## src/rtl/id_ex_pipe_if.sv

```systemverilog
// Decode-to-execute bundle for id_ex_pipe: decode-side inputs, EX-side outputs, WB bypass taps.
// The master drives decode and control; the slave is the pipeline register.
interface id_ex_pipe_if #(
    parameter int unsigned DW     = 64,
    parameter int unsigned CTRL_W = 9
);
    logic              id_valid;
    logic [DW-1:0]     id_pc;
    logic [4:0]        id_r_reg1;
    logic [4:0]        id_r_reg2;
    logic [4:0]        id_w_reg;
    logic [DW-1:0]     id_r_data1;
    logic [DW-1:0]     id_r_data2;
    logic [DW-1:0]     id_imm;
    logic [CTRL_W-1:0] id_ctrl;
    logic              stall;
    logic              flush;
    logic [4:0]        wb_reg;
    logic [DW-1:0]     wb_data;
    logic              wb_RegWrite;

    logic              ld_use_hazard;
    logic              ex_valid;
    logic [DW-1:0]     ex_pc;
    logic [4:0]        ex_r_reg1;
    logic [4:0]        ex_r_reg2;
    logic [4:0]        ex_w_reg;
    logic [DW-1:0]     ex_r_data1;
    logic [DW-1:0]     ex_r_data2;
    logic [DW-1:0]     ex_imm;
    logic [CTRL_W-1:0] ex_ctrl;
    logic [15:0]       bubble_cnt;

    modport master (
        output id_valid, id_pc, id_r_reg1, id_r_reg2, id_w_reg, id_r_data1, id_r_data2,
               id_imm, id_ctrl, stall, flush, wb_reg, wb_data, wb_RegWrite,
        input  ld_use_hazard, ex_valid, ex_pc, ex_r_reg1, ex_r_reg2, ex_w_reg, ex_r_data1,
               ex_r_data2, ex_imm, ex_ctrl, bubble_cnt
    );

    modport slave (
        input  id_valid, id_pc, id_r_reg1, id_r_reg2, id_w_reg, id_r_data1, id_r_data2,
               id_imm, id_ctrl, stall, flush, wb_reg, wb_data, wb_RegWrite,
        output ld_use_hazard, ex_valid, ex_pc, ex_r_reg1, ex_r_reg2, ex_w_reg, ex_r_data1,
               ex_r_data2, ex_imm, ex_ctrl, bubble_cnt
    );
endinterface

```

## src/rtl/id_ex_pipe.sv

```systemverilog
// LEGv8 ID/EX pipeline register with load-use bubble insertion, stall hold and branch flush.
// Define WB_BYPASS_EN to forward same-cycle write-back data into the captured operands.
module id_ex_pipe #(
    parameter int unsigned DW           = 64,
    parameter int unsigned CTRL_W       = 9,
    parameter int unsigned MEMREAD_BIT  = 4,
    parameter int unsigned REGWRITE_BIT = 5
) (
    input logic          clk,
    input logic          rst_n,
    id_ex_pipe_if.slave  bus
);
    localparam logic [4:0] Xzr = 5'd31;

    logic              r_valid, w_valid;
    logic [DW-1:0]     r_pc, w_pc;
    logic [4:0]        r_r_reg1, w_r_reg1;
    logic [4:0]        r_r_reg2, w_r_reg2;
    logic [4:0]        r_w_reg, w_w_reg;
    logic [DW-1:0]     r_r_data1, w_r_data1;
    logic [DW-1:0]     r_r_data2, w_r_data2;
    logic [DW-1:0]     r_imm, w_imm;
    logic [CTRL_W-1:0] r_ctrl, w_ctrl;
    logic [15:0]       r_bubble_cnt, w_bubble_cnt;
    logic [15:0]       w_cnt_inc;
    logic              w_hazard;
    logic [DW-1:0]     w_op1, w_op2;

    assign w_hazard = r_valid && r_ctrl[MEMREAD_BIT] && (r_w_reg != Xzr) && bus.id_valid &&
                      ((r_w_reg == bus.id_r_reg1) || (r_w_reg == bus.id_r_reg2));

    assign w_cnt_inc = (r_bubble_cnt == 16'hFFFF) ? r_bubble_cnt : r_bubble_cnt + 16'd1;

`ifdef WB_BYPASS_EN
    always_comb begin
        w_op1 = bus.id_r_data1;
        w_op2 = bus.id_r_data2;
        if (bus.wb_RegWrite && (bus.wb_reg != Xzr) && (bus.wb_reg == bus.id_r_reg1)) begin
            w_op1 = bus.wb_data;
        end
        if (bus.wb_RegWrite && (bus.wb_reg != Xzr) && (bus.wb_reg == bus.id_r_reg2)) begin
            w_op2 = bus.wb_data;
        end
    end
`else
    // Register file is read stale on a same-cycle write; the wb_* taps stay unused.
    assign w_op1 = bus.id_r_data1;
    assign w_op2 = bus.id_r_data2;
`endif

    always_comb begin
        w_valid      = r_valid;
        w_pc         = r_pc;
        w_r_reg1     = r_r_reg1;
        w_r_reg2     = r_r_reg2;
        w_w_reg      = r_w_reg;
        w_r_data1    = r_r_data1;
        w_r_data2    = r_r_data2;
        w_imm        = r_imm;
        w_ctrl       = r_ctrl;
        w_bubble_cnt = r_bubble_cnt;
        if (bus.flush || (!bus.stall && w_hazard)) begin
            w_valid   = 1'b0;
            w_pc      = '0;
            w_r_reg1  = '0;
            w_r_reg2  = '0;
            w_w_reg   = '0;
            w_r_data1 = '0;
            w_r_data2 = '0;
            w_imm     = '0;
            w_ctrl    = '0;
            // A flush only counts as a bubble when it kills a real instruction.
            if (!bus.flush || bus.id_valid) begin
                w_bubble_cnt = w_cnt_inc;
            end
        end else if (!bus.stall) begin
            w_valid   = bus.id_valid;
            w_pc      = bus.id_pc;
            w_r_reg1  = bus.id_r_reg1;
            w_r_reg2  = bus.id_r_reg2;
            w_w_reg   = bus.id_w_reg;
            w_r_data1 = w_op1;
            w_r_data2 = w_op2;
            w_imm     = bus.id_imm;
            w_ctrl    = bus.id_valid ? bus.id_ctrl : '0;
        end
    end

    always_ff @(posedge clk or negedge rst_n) begin
        if (!rst_n) begin
            r_valid      <= 1'b0;
            r_pc         <= '0;
            r_r_reg1     <= '0;
            r_r_reg2     <= '0;
            r_w_reg      <= '0;
            r_r_data1    <= '0;
            r_r_data2    <= '0;
            r_imm        <= '0;
            r_ctrl       <= '0;
            r_bubble_cnt <= '0;
        end else begin
            r_valid      <= w_valid;
            r_pc         <= w_pc;
            r_r_reg1     <= w_r_reg1;
            r_r_reg2     <= w_r_reg2;
            r_w_reg      <= w_w_reg;
            r_r_data1    <= w_r_data1;
            r_r_data2    <= w_r_data2;
            r_imm        <= w_imm;
            r_ctrl       <= w_ctrl;
            r_bubble_cnt <= w_bubble_cnt;
        end
    end

    assign bus.ld_use_hazard = w_hazard;
    assign bus.ex_valid      = r_valid;
    assign bus.ex_pc         = r_pc;
    assign bus.ex_r_reg1     = r_r_reg1;
    assign bus.ex_r_reg2     = r_r_reg2;
    assign bus.ex_w_reg      = r_w_reg;
    assign bus.ex_r_data1    = r_r_data1;
    assign bus.ex_r_data2    = r_r_data2;
    assign bus.ex_imm        = r_imm;
    assign bus.ex_ctrl       = r_ctrl;
    assign bus.bubble_cnt    = r_bubble_cnt;
endmodule

```

## src/flat_wrapper.sv

```systemverilog
// flat-port wrapper written by rule: the top's interface ports become plain ports
module id_ex_pipe_flat 
#(
    parameter int unsigned DW           = 64,
    parameter int unsigned CTRL_W       = 9,
    parameter int unsigned MEMREAD_BIT  = 4,
    parameter int unsigned REGWRITE_BIT = 5
)
  (clk, rst_n, bus_id_valid, bus_id_pc, bus_id_r_reg1, bus_id_r_reg2, bus_id_w_reg, bus_id_r_data1, bus_id_r_data2, bus_id_imm, bus_id_ctrl, bus_stall, bus_flush, bus_wb_reg, bus_wb_data, bus_wb_RegWrite, bus_ld_use_hazard, bus_ex_valid, bus_ex_pc, bus_ex_r_reg1, bus_ex_r_reg2, bus_ex_w_reg, bus_ex_r_data1, bus_ex_r_data2, bus_ex_imm, bus_ex_ctrl, bus_bubble_cnt);
  id_ex_pipe_if #(.DW(DW), .CTRL_W(CTRL_W)) bus_i ();
  input logic clk;
  input logic rst_n;
  input wire logic [$bits(bus_i.id_valid)-1:0] bus_id_valid;
  input wire logic [$bits(bus_i.id_pc)-1:0] bus_id_pc;
  input wire logic [$bits(bus_i.id_r_reg1)-1:0] bus_id_r_reg1;
  input wire logic [$bits(bus_i.id_r_reg2)-1:0] bus_id_r_reg2;
  input wire logic [$bits(bus_i.id_w_reg)-1:0] bus_id_w_reg;
  input wire logic [$bits(bus_i.id_r_data1)-1:0] bus_id_r_data1;
  input wire logic [$bits(bus_i.id_r_data2)-1:0] bus_id_r_data2;
  input wire logic [$bits(bus_i.id_imm)-1:0] bus_id_imm;
  input wire logic [$bits(bus_i.id_ctrl)-1:0] bus_id_ctrl;
  input wire logic [$bits(bus_i.stall)-1:0] bus_stall;
  input wire logic [$bits(bus_i.flush)-1:0] bus_flush;
  input wire logic [$bits(bus_i.wb_reg)-1:0] bus_wb_reg;
  input wire logic [$bits(bus_i.wb_data)-1:0] bus_wb_data;
  input wire logic [$bits(bus_i.wb_RegWrite)-1:0] bus_wb_RegWrite;
  output wire logic [$bits(bus_i.ld_use_hazard)-1:0] bus_ld_use_hazard;
  output wire logic [$bits(bus_i.ex_valid)-1:0] bus_ex_valid;
  output wire logic [$bits(bus_i.ex_pc)-1:0] bus_ex_pc;
  output wire logic [$bits(bus_i.ex_r_reg1)-1:0] bus_ex_r_reg1;
  output wire logic [$bits(bus_i.ex_r_reg2)-1:0] bus_ex_r_reg2;
  output wire logic [$bits(bus_i.ex_w_reg)-1:0] bus_ex_w_reg;
  output wire logic [$bits(bus_i.ex_r_data1)-1:0] bus_ex_r_data1;
  output wire logic [$bits(bus_i.ex_r_data2)-1:0] bus_ex_r_data2;
  output wire logic [$bits(bus_i.ex_imm)-1:0] bus_ex_imm;
  output wire logic [$bits(bus_i.ex_ctrl)-1:0] bus_ex_ctrl;
  output wire logic [$bits(bus_i.bubble_cnt)-1:0] bus_bubble_cnt;
  assign bus_i.id_valid = bus_id_valid;
  assign bus_i.id_pc = bus_id_pc;
  assign bus_i.id_r_reg1 = bus_id_r_reg1;
  assign bus_i.id_r_reg2 = bus_id_r_reg2;
  assign bus_i.id_w_reg = bus_id_w_reg;
  assign bus_i.id_r_data1 = bus_id_r_data1;
  assign bus_i.id_r_data2 = bus_id_r_data2;
  assign bus_i.id_imm = bus_id_imm;
  assign bus_i.id_ctrl = bus_id_ctrl;
  assign bus_i.stall = bus_stall;
  assign bus_i.flush = bus_flush;
  assign bus_i.wb_reg = bus_wb_reg;
  assign bus_i.wb_data = bus_wb_data;
  assign bus_i.wb_RegWrite = bus_wb_RegWrite;
  assign bus_ld_use_hazard = bus_i.ld_use_hazard;
  assign bus_ex_valid = bus_i.ex_valid;
  assign bus_ex_pc = bus_i.ex_pc;
  assign bus_ex_r_reg1 = bus_i.ex_r_reg1;
  assign bus_ex_r_reg2 = bus_i.ex_r_reg2;
  assign bus_ex_w_reg = bus_i.ex_w_reg;
  assign bus_ex_r_data1 = bus_i.ex_r_data1;
  assign bus_ex_r_data2 = bus_i.ex_r_data2;
  assign bus_ex_imm = bus_i.ex_imm;
  assign bus_ex_ctrl = bus_i.ex_ctrl;
  assign bus_bubble_cnt = bus_i.bubble_cnt;
  id_ex_pipe #(.DW(DW), .CTRL_W(CTRL_W), .MEMREAD_BIT(MEMREAD_BIT), .REGWRITE_BIT(REGWRITE_BIT)) u_core (.clk(clk), .rst_n(rst_n), .bus(bus_i));
endmodule
```

## config.mk

```make
export PLATFORM = ihp-sg13g2
export DESIGN_NAME = id_ex_pipe_flat
export DESIGN_NICKNAME = d
export VERILOG_FILES = /design/src/rtl/id_ex_pipe_if.sv /design/src/rtl/id_ex_pipe.sv /design/src/flat_wrapper.sv
export SDC_FILE = /design/constraint.sdc
export NUM_CORES = 1
export LEC_CHECK = 0
export BUFFER_PORTS_ARGS = -buffer_cell sg13g2_buf_4
export CAP_MARGIN = 20
export CORE_MARGIN = 24
export CORE_UTILIZATION = 49
export CTS_CLUSTER_DIAMETER = 40
export DETAILED_ROUTE_END_ITERATION = 10
export MAX_ROUTING_LAYER = Metal4
export PLACE_DENSITY = 0.83
export RECOVER_POWER = 25
export SLEW_MARGIN = 30
export SYNTH_ARGS = -nofsm -noshare
export SYNTH_HDL_FRONTEND = slang
export SYNTH_SLANG_ARGS = --single-unit
```

## constraint.sdc

```tcl
create_clock -name clk -period 1.5 [get_ports clk]
set_clock_uncertainty 0.05 [all_clocks]
set_input_delay 0.15 -clock clk [delete_from_list [all_inputs] [get_ports clk]]
set_output_delay 0.15 -clock clk [all_outputs]
set_load 0.01 [all_outputs]
```

==> metrics.md, run 1 <==
| Metric | Value |
|---|---|
| Status | `finished, final reports clean` |
| Arr. time, crit path | `1.63 ns` |
| GPL Wtd Cong | `about 0.80` |
| Pleak | `1109 nW` |
| Yosys warnings | `1` |
| GRT Overall Usage | `0.1851` |
| H-tree Lvls | `3` |
| Top_reg_cell synth | `dfrbpq_1` |
| Max FO, Critical Path | `7` |
| Syn_nets | `approximately 1700` |
| Clock power frac | `0.417` |
| Relative slew slack | `0.8915` |
| RSZ-0062 raised after global routing | `yes` |
| Share of layout cells above drive strength 1 | `0.2832` |
| P&R area growth vs syn | `54.90%` |
| Initial antenna violation count | `0` |
| Setup TNS | `0 ns` |
| CP Data Required Time | `1.63 ns` |
| Die ar. | `0.07303 mm^2` |
| Clk pin slew, worst setup/hold paths | `roughly 0.03 ns` |
| Sequential Power Share | `0.490` |
| Vias | `between 10000 and 15000` |
| Top cells by count, synth | `dfrbpq_1 (297), nor2_1 (273), a22oi_1 (272), nor2b_1 (271), buf_1 (93)` |
| Rows | `58` |
| Final setup viols | `0` |
| Worst Max-Slew Pin Slew | `0.2721 ns` |
| Pwr dens | `roughly 620 mW/mm^2` |
| DP HPWL | `60.74 mm` |
| Distinct cells, synth | `26` |
| Iter 0 DRT Violations | `around 1200` |
| Reg2reg start | `u_core.bus.ex_w_reg[2]` |
| Port Buffers | `582` |
| Peak VDD IR | `27700 uV` |
| Clk sinks | `between 200 and 300` |
| DRC | `0` |
| Leading area contributor after synthesis | `dfrbpq_1` |
| # Taps | `0` |
| Final hold violation count | `0` |
| CP Capture Point | `u_core.bus.ex_imm[13]` |
| Mapped Avg Cell Area | `18.01 um^2` |
| Chip height | `~270 um` |
| Minimum clock period | `1.493 ns` |
| Final Max Slew Viols | `0` |
| Yosys top cell area share | `0.6015` |
| Clock Tree Buf Depth | `3` |
| Setup CP Type | `flip-flop to flip-flop` |
| Cell area after synthesis | `between 0.02 and 0.025 mm^2` |
| Min-Delay Path Class | `input port to flip-flop` |
| DP Worst Slack | `-0.02178 ns` |
| NetSw | `4.112 mW` |
| R2r setup slk | `0.007 ns` |
| ANT nets after route | `0` |
| Sequential share of the synthesized area | `0.6015` |
| Setup crit end kind | `flip-flop` |
| Wirelength per Cell | `~36 um` |
| Vias in the first global route | `13730` |
| Final Core Density | `0.7710` |
| Post-Route WL | `between 70 and 80 mm` |
| Largest net degree at the start of global routing | `9` |
| Final setup margin | `0.007097 ns` |
| Reg2reg path depth | `10` |
| Reg2reg end | `u_core.bus.ex_imm[13]` |
| First-pass GRT wire length | `110.9 mm` |
| CP startpoint kind | `flip-flop` |
| Post-DP Area | `0.03363 mm^2` |
| Most numerous cell in the Yosys netlist | `dfrbpq_1` |
| Max-fanout violation count | `0` |
| Max Freq | `~670 MHz` |
| Layout Nets | `2544` |
| CTS tree | `done` |
| Final instance area | `around 0.037 mm^2` |
| Clock Latency Late Sink | `0.32 ns` |
| Sw Ratio | `0.1758` |
| Crit path from | `u_core.bus.ex_w_reg[2]` |
| Clk root buf | `buf_8` |
| Internal power | `19.28 mW` |
| Top Ports | `653` |
| Core Region | `just under 0.05 mm^2` |
| Maxcap violations | `0` |
| Gate Count Post-Synth | `1344` |
| Flops & latches, synth | `roughly 300` |
| Router iterations before antenna repair | `5` |
| Die W | `270.2 um` |
| Comb power frac | `0.093` |
| Cts bufs inserted | `61` |
| Period utilization | `0.9953` |
| Via density | `~6.3` |
| Leading post-synthesis cells by cell area | `dfrbpq_1 (60%), a22oi_1 (12%), nor2b_1 (10%)` |
| Congestion Overflow GR | `0` |
| Number of diodes | `0` |
| Hold depth | `4` |
| Starting density of the core | `0.4978` |
worst min path at each step:
stage                             startpoint                        end
floorplan                              rst_n   u_core.bus.bubble_cnt[0]
global placement    u_core.bus.bubble_cnt[3]   u_core.bus.bubble_cnt[3]
detailed placement  u_core.bus.bubble_cnt[3]   u_core.bus.bubble_cnt[3]
CTS                        bus_id_r_data1[6]   u_core.bus.ex_r_data1[6]
global route                   bus_id_pc[40]       u_core.bus.ex_pc[40]
finish                    bus_id_r_data1[32]  u_core.bus.ex_r_data1[32]
final cells by class:
cell class,count,area [um^2]
fillers,1789,11130
clock inverters,25,194.1
flip-flops and latches,297,14560
clock buffers,81,3195
multi-input cells,908,8442
inverters,6,45.36
repair buffers,915,11050
metal layers:
layer	global-route usage	wire, um	vias up
Metal5	-	0	-
Metal4	0.01235	5003	0
Metal3	0.1986	33180	589
Metal2	0.3407	41390	6759
Metal1	-	-	6604
stage by stage:
step	cells	hold slack, ns	total power, mW
6_report	2232	0.02927	23.39
5_1_grt	2232	0.002202	23.88
4_1_cts	2218	0.0002136	23.44
3_5_place_dp	2065	0.2440	13.65
3_3_place_gp	2064	0.2351	13.58
2_1_floorplan	1344	0.1970	12.26
kinds of logic after synthesis:
logic type / synth area share
compound gates: 0.1272
xor+xnor: 0.01380
buf+inv: 0.05070
flops: 0.6015
mux: 0.001500
simple gates: 0.2053
repair_timing:
action                                  4_1_cts  5_1_grt
gates resized for setup                      26       41
hold endpoints to repair                     42        8
hold buffers                                 40        8
endpoints found under the setup margin       23      233
pin swaps                                     7       20
setup buffers                                 8        7
cell usage in the layout (no fill, tap or decap), types with 12 or more instances in the layout:
cell type	Yosys	final
dlygate4sd2_1	0	17
buf_8	7	30
buf_1	93	332
a22oi_1	272	272
buf_2	23	20
inv_1	6	12
nor2b_1	271	271
nor2_1	273	273
nand2_1	13	13
dfrbpq_1	297	290
xnor2_1	13	13
buf_4	10	486
dlygate4sd3_1	0	48
nand4_1	18	18
buf_16	0	63
power groups by stage:
stage | combinational [mW] | clock [mW] | sequential (mW)
detailed placement | 2.11 | 0 | 11.5
global route | 2.34 | 10.1 | 11.5
CTS | 2.22 | 9.75 | 11.5
global placement | 2.06 | 0 | 11.5
finish | 2.18 | 9.75 | 11.5
floorplan | 0.672 | 0 | 11.6
critical path, cell delays in order (launching register included):
cell,delay (ns)
dfrbpq_2,0.21
xor2_1,0.12
nor3_2,0.05
a22oi_1,0.10
nand2b_2,0.13
buf_8,0.08
buf_2,0.13
buf_2,0.14
buf_1,0.14
a22oi_1,0.08
nor2_1,0.11
Power figures use the tool's default switching activity.
==> run 2: changes to the inputs <==
--- a/config.mk
+++ b/config.mk
@@ -8,11 +8,12 @@
 export BUFFER_PORTS_ARGS = -buffer_cell sg13g2_buf_4
 export CAP_MARGIN = 20
 export CORE_MARGIN = 24
-export CORE_UTILIZATION = 49
+export CORE_UTILIZATION = 50
+export CTS_BUF_LIST = sg13g2_buf_4
 export CTS_CLUSTER_DIAMETER = 40
 export DETAILED_ROUTE_END_ITERATION = 10
 export MAX_ROUTING_LAYER = Metal4
-export PLACE_DENSITY = 0.83
+export PLACE_DENSITY = 0.84
 export RECOVER_POWER = 25
 export SLEW_MARGIN = 30
 export SYNTH_ARGS = -nofsm -noshare
==> constraint.sdc (replaced) <==
create_clock -name clk -period 1.5 [get_ports clk]
set_clock_uncertainty 0.05 [all_clocks]
set_input_delay 0.15 -clock clk [delete_from_list [all_inputs] [get_ports clk]]
set_output_delay 0.15 -clock clk [all_outputs]
set_load 0.02 [all_outputs]
==> run 2 against run 1 <==
Compared with the run above:
- the flow now finishes with violations (setup timing)
- clock power decreased by 55%
- maximum frequency down 8.8%
- total power decreased by 19%
- critical path depth decreased by 1
- sequential cell count did not move
- critical path type unchanged
==> metrics.md, run 2 (synthesis gave the netlist of run 1 again) <==
| Metric | Value |
|---|---|
| Status | `finished, violations left` |
| Violated checks | `setup timing` |
| DP Cell Count | `2071` |
| Commonest non-fill, non-tap cell in the layout | `buf_4` |
| Chip height | `268 um` |
| Peak VDD IR | `about 9000 uV` |
| Minimum clock period | `approximately 1.6 ns` |
| Post-DP Area | `around 0.034 mm^2` |
| Post-Route WL | `roughly 110 mm` |
| Min-Delay Path Class | `input port to flip-flop` |
| Max Freq | `between 600 and 700 MHz` |
| Clk root buf | `buf_4` |
| DP HPWL | `61.01 mm` |
| H-tree Lvls | `3` |
| GRT Overall Usage | `0.2395` |
| Wirelength per Cell | `about 45 um` |
| Maxcap violations | `0` |
| Clk sinks | `between 200 and 300` |
| Setup TNS | `-3.624 ns` |
| P&R area growth vs syn | `69.14%` |
| Clock Latency Late Sink | `0.41 ns` |
| Rows | `between 50 and 60` |
| Port Buffers | `582` |
| Period utilization | `1.091` |
| Final setup viols | `88` |
| Reg2reg start | `u_core.bus.ex_w_reg[2]` |
| Cells along the critical path | `xor2_1 > nor3_2 > a22oi_1 > buf_1 > buf_2 > o21ai_1 > buf_8 > nand4_1 > o21ai_1` |
| ANT nets after route | `0` |
| Max FO, Critical Path | `8` |
| Pleak | `932.5 nW` |
| Iter 0 DRT Violations | `2144` |
| Setup crit end kind | `flip-flop` |
| GPL Wtd Cong | `0.7916` |
| Die ar. | `0.07182 mm^2` |
| Router iterations before antenna repair | `5` |
| First-pass GRT wire length | `140.2 mm` |
| Core Region | `0.04737 mm^2` |
| Starting density of the core | `0.5109` |
| DRC | `0` |
| Clock Tree Buf Depth | `3` |
| WHS | `0.05724 ns` |
| Vias | `17640` |
| Congestion Overflow GR | `0` |
| Share of layout cells above drive strength 1 | `0.3289` |
| Final Max Slew Viols | `0` |
| CP Data Required Time | `1.72 ns` |
| Top Ports | `approximately 650` |
| Layout Cells excl Fill | `around 2500` |
| Slowest cell delay on critical path | `about 0.22 ns` |
| Worst Max-Slew Pin Slew | `0.2803 ns` |
| Die W | `268 um` |
| Total power draw | `between 15 and 20 mW` |
| Arr. time, crit path | `1.85 ns` |
| Crit path from | `u_core.bus.ex_w_reg[2]` |
| Final instance area | `slightly above 0.04 mm^2` |
| CTS tree | `done` |
| Final setup margin | `-0.1369 ns` |
| Largest net degree at the start of global routing | `9` |
| Slowest CP cell | `dfrbpq_2` |
| RSZ-0062 raised after global routing | `yes` |
| Commonest cells after routing, fill and taps aside | `buf_4 (653), dfrbpq_1 (294), dlygate4sd3_1 (282), a22oi_1 (272), nor2b_1 (271)` |
| Via density | `7.117` |
| Setup CP Type | `flip-flop to flip-flop` |
| Clk pin slew, worst setup/hold paths | `0.06 ns` |
| Relative slew slack | `0.8882` |
| Cts bufs inserted | `65` |
| Max-fanout violation count | `0` |
| Pwr dens | `463.0 mW/mm^2` |
| Layout Nets | `2789` |
| Final hold violation count | `0` |
| # Taps | `0` |
| Hold_sp | `bus_id_valid` |
| Number of diodes | `0` |
| CP startpoint kind | `flip-flop` |
| Most used cell, CP | `o21ai_1` |
| Vias in the first global route | `15900` |
| Initial antenna violation count | `0` |
run 2: routing by layer:
| layer | share of wire | GRT usage | routed length [um] |
|---|---|---|---|
| Metal3 | 0.37 | 0.2228 | 40980 |
| Metal2 | 0.49 | 0.4626 | 53790 |
| Metal4 | 0.14 | 0.03753 | 15910 |
| Metal5 | 0 | - | 0 |
run 2: final cells by class:
type / instances / area, um^2
fillers: 1199 / 6434
inverters: 6 / 45.36
repair buffers: 1156 / 16340
clock buffers: 65 / 943.5
flip-flops and latches: 297 / 14560
clock inverters: 46 / 424.6
multi-input cells: 908 / 8629
run 2: stage by stage:
step                utilization  worst slack [ns]
floorplan                     -            0.1680
global placement         0.7142           0.03673
detailed placement       0.7144         0.0009900
CTS                      0.8425          -0.08107
global route             0.8642           -0.1895
finish                   0.8642           -0.1369
run 2: worst paths after layout:
path / to / slack [ns] / cells after the start
max in group asynchronous: u_core.bus.ex_r_data1[52] / 0.03 / 6
setup reg to reg: u_core.bus.bubble_cnt[15] / -0.14 / 9
hold reg to reg: u_core.bus.bubble_cnt[1] / 0.26 / 1
min in group asynchronous: u_core.bus.bubble_cnt[8] / 0.51 / 3
hold / removal: u_core.bus.ex_valid / 0.06 / 4
setup / recovery: u_core.bus.bubble_cnt[15] / -0.14 / 9
run 2: critical path: cells and delay by family, from the launching register on:
family          cells  cell delay, ns
simple gates        2            0.30
compound gates      3            0.50
xor+xnor            1            0.11
buf+inv             3            0.31
flops               1            0.22
run 2: timing repair:
item / 4_1_cts / 5_1_grt
endpoints found under the setup margin: 11 / 248
hold buffers: 280 / 2
setup buffers: 8 / 10
endpoints found under the hold margin: 279 / 2
resized for setup: 13 / 145
pin swaps: 4 / 181
run 2: power breakdown:
group	total (mW)	switching [mW]	internal, mW
registers	11.4	0.256	11.2
logic	3.09	1.47	1.62
clock network	4.43	2.59	1.84
==> run 3: changes to the inputs <==
--- a/config.mk
+++ b/config.mk
@@ -8,12 +8,11 @@
 export BUFFER_PORTS_ARGS = -buffer_cell sg13g2_buf_4
 export CAP_MARGIN = 20
 export CORE_MARGIN = 24
-export CORE_UTILIZATION = 50
-export CTS_BUF_LIST = sg13g2_buf_4
+export CORE_UTILIZATION = 35
+export CTS_BUF_LIST = sg13g2_buf_8
 export CTS_CLUSTER_DIAMETER = 40
 export DETAILED_ROUTE_END_ITERATION = 10
 export MAX_ROUTING_LAYER = Metal4
-export PLACE_DENSITY = 0.84
 export RECOVER_POWER = 25
 export SLEW_MARGIN = 30
 export SYNTH_ARGS = -nofsm -noshare
==> run 3 against run 2 <==
Compared with the run above:
- the flow finishes with violations (fanout limit)
- worst hold slack got worse by 0.032 ns
- clock power up 63%
- core utilization fell by 28 points
- critical path depth did not move
- final area fell by 3.4%
- register-to-register slack gained 0.17 ns
- via count fell by 22%
- global-route usage is 9.9 points lower
- routed wire length is 29% lower
- sequential cell count unchanged
==> metrics.md, run 3 (synthesis gave the netlist of run 1 again) <==
| Metric | Value |
|---|---|
| Status | `finished, violations left` |
| Violated checks | `fanout limit` |
| Final Max Slew Viols | `0` |
| CP startpoint kind | `flip-flop` |
| Number of diodes | `0` |
| Detailed-routed wire length on Metal4 | `2.031 mm` |
| Port Buffers | `582` |
| Maxcap violations | `0` |
| Max-fanout violation count | `1` |
| Cells along the critical path | `buf_2 > xor2_1 > nor3_2 > a22oi_1 > nand2b_2 > buf_8 > buf_16 > inv_8 > buf_8` |
| Wirelength per Cell | `33.07 um` |
| Min-Delay Path Class | `input port to flip-flop` |
| Slowest cell delay on critical path | `0.19 ns` |
| Router iterations before antenna repair | `4` |
| Period utilization | `0.9918` |
| H-tree Lvls | `4` |
| Via density | `5.789` |
| Uppermost layer routed | `Metal4` |
| Post-DP Area | `0.03374 mm^2` |
| Clock Latency Late Sink | `0.33 ns` |
| Setup CP Type | `flip-flop to primary output` |
| Clk root buf | `buf_8` |
| Share of layout cells above drive strength 1 | `0.3231` |
| Final hold violation count | `0` |
| Starting density of the core | `0.3586` |
| Peak VDD IR | `approximately 18000 uV` |
| Cts bufs inserted | `81` |
| CP bufs+invs | `5` |
| ANT nets after route | `0` |
| Most used cell, CP | `buf_8` |
| Metal2 WL | `43.24 mm` |
| GRT Overall Usage | `0.1409` |
| # Taps | `0` |
| DP Worst Slack | `-0.03226 ns` |
| Final setup margin | `0.01234 ns` |
| Number of fill cells in the layout | `3391` |
| Pleak | `2152 nW` |
| Commonest non-fill, non-tap cell in the layout | `buf_4` |
| Layout Nets | `between 2000 and 3000` |
| Hold Path End | `u_core.bus.ex_r_data1[17]` |
| Clk sinks | `around 300` |
| CP Data Required Time | `1.30 ns` |
| Slowest CP cell | `dfrbpq_2` |
| Layout Cells excl Fill | `2383` |
| Max Freq | `672.2 MHz` |
| Final instance area | `0.03954 mm^2` |
| Reg2reg end | `u_core.bus.ex_r_data2[5]` |
| Pwr dens | `~540 mW/mm^2` |
| Rows | `68` |
| Hold_sp | `bus_id_r_data1[17]` |
| Top delay family on crit path | `buffers and inverters` |
| Max FO, Critical Path | `3` |
| Die W | `between 300 and 400 um` |
| Iter 0 DRT Violations | `654` |
| Largest net degree at the start of global routing | `17` |
| RSZ-0062 raised after global routing | `yes` |
| Chip height | `311.0 um` |
| Reg area | `0.01456 mm^2` |
| Setup crit end kind | `primary output` |
| Post-Route WL | `78.82 mm` |
| Vias in the first global route | `13980` |
| Arr. time, crit path | `about 1.3 ns` |
| Clk pin slew, worst setup/hold paths | `0.03 ns` |
| Vias | `13790` |
| Hold depth | `4` |
| Initial antenna violation count | `0` |
| Relative slew slack | `0.9031` |
| Reg2reg path depth | `11` |
| Congestion Overflow GR | `0` |
| Die ar. | `0.09669 mm^2` |
| Reg2reg start | `u_core.bus.ex_w_reg[2]` |
| DP Cell Count | `2064` |
| Footprint of the multi-input gates | `~0.0084 mm^2` |
| Core Region | `0.06749 mm^2` |
| P&R area growth vs syn | `63.41%` |
| Wire length on Metal3 | `33.55 mm` |
| Top Ports | `between 600 and 700` |
| Commonest cells after routing, fill and taps aside | `buf_4 (591), dfrbpq_1 (291), nor2_1 (273), a22oi_1 (272), nor2b_1 (271)` |
| CTS tree | `done` |
| Final setup viols | `0` |
| Minimum clock period | `1.488 ns` |
| GPL Wtd Cong | `0.7891` |
| Clock Tree Buf Depth | `3` |
| First-pass GRT wire length | `112.5 mm` |
| DRC | `0` |
| R2r setup slk | `0.03 ns` |
| Worst Max-Slew Pin Slew | `approximately 0.24 ns` |
| DP HPWL | `~62 mm` |
## run 3: cell types whose count changed in the layout (fill, tap and decap cells not counted), sizes merged
cell         delta
dlygate4sd3    -93
buf            +16
inv            -18
## run 3: how the worst max path moves through the flow
stage / depth (start not counted) / to / from
floorplan: 7 / u_core.bus.bubble_cnt[14] / u_core.bus.bubble_cnt[0]
global route: 11 / u_core.bus.ex_r_data1[47] / u_core.bus.ex_w_reg[0]
finish: 9 / bus_ld_use_hazard / u_core.bus.ex_w_reg[2]
global placement: 10 / u_core.bus.ex_imm[54] / u_core.bus.ex_w_reg[4]
CTS: 9 / bus_ld_use_hazard / u_core.bus.ex_w_reg[2]
detailed placement: 10 / u_core.bus.ex_pc[51] / u_core.bus.ex_w_reg[4]
## run 3: worst min-delay path, delay by kind of cell
kind / cells / cell delay (ns)
buffers and inverters: 1 / 0.06
AND/OR/NAND/NOR: 2 / 0.11
AO/OA/AOI/OAI: 1 / 0.06
## run 3: report_power, final
group	internal, mW	switching [mW]
clock network	4.60	2.59
registers	11.3	0.196
logic	1.47	1.17
total	17.3	3.96
## run 3: repair_timing
item                                   CTS  global route
pin swaps                                5            11
endpoints found under the hold margin  152            37
setup buffers                            8             4
gates resized for setup                 26            42
hold buffers                           152            37
setup endpoints to repair               10           269
## run 3: layer usage
metal,up-vias,global-route usage
Metal4,0,0.001309
Metal1,6919,-
Metal2,6600,0.2610
Metal5,-,-
Metal3,275,0.1563
## run 3: final cells by class
class	instances	area share
flip-flops and latches	297	0.3682
repair buffers	1052	0.3565
multi-input cells	908	0.2135
clock buffers	92	0.05487
clock inverters	28	0.005781
inverters	6	0.001147
## run 3: through the flow
stage          power, mW  hold WS, ns  setup TNS, ns  utilization
6_report           21.29      0.02515              0       0.5860
2_1_floorplan      12.42       0.1970              0            -
3_3_place_gp       13.80       0.2361              0       0.4999
4_1_cts            21.27    0.0005289        -0.8249       0.5745
5_1_grt            21.94    -0.001594         -7.854       0.5860
3_5_place_dp       13.83       0.2374        -0.1234       0.4999
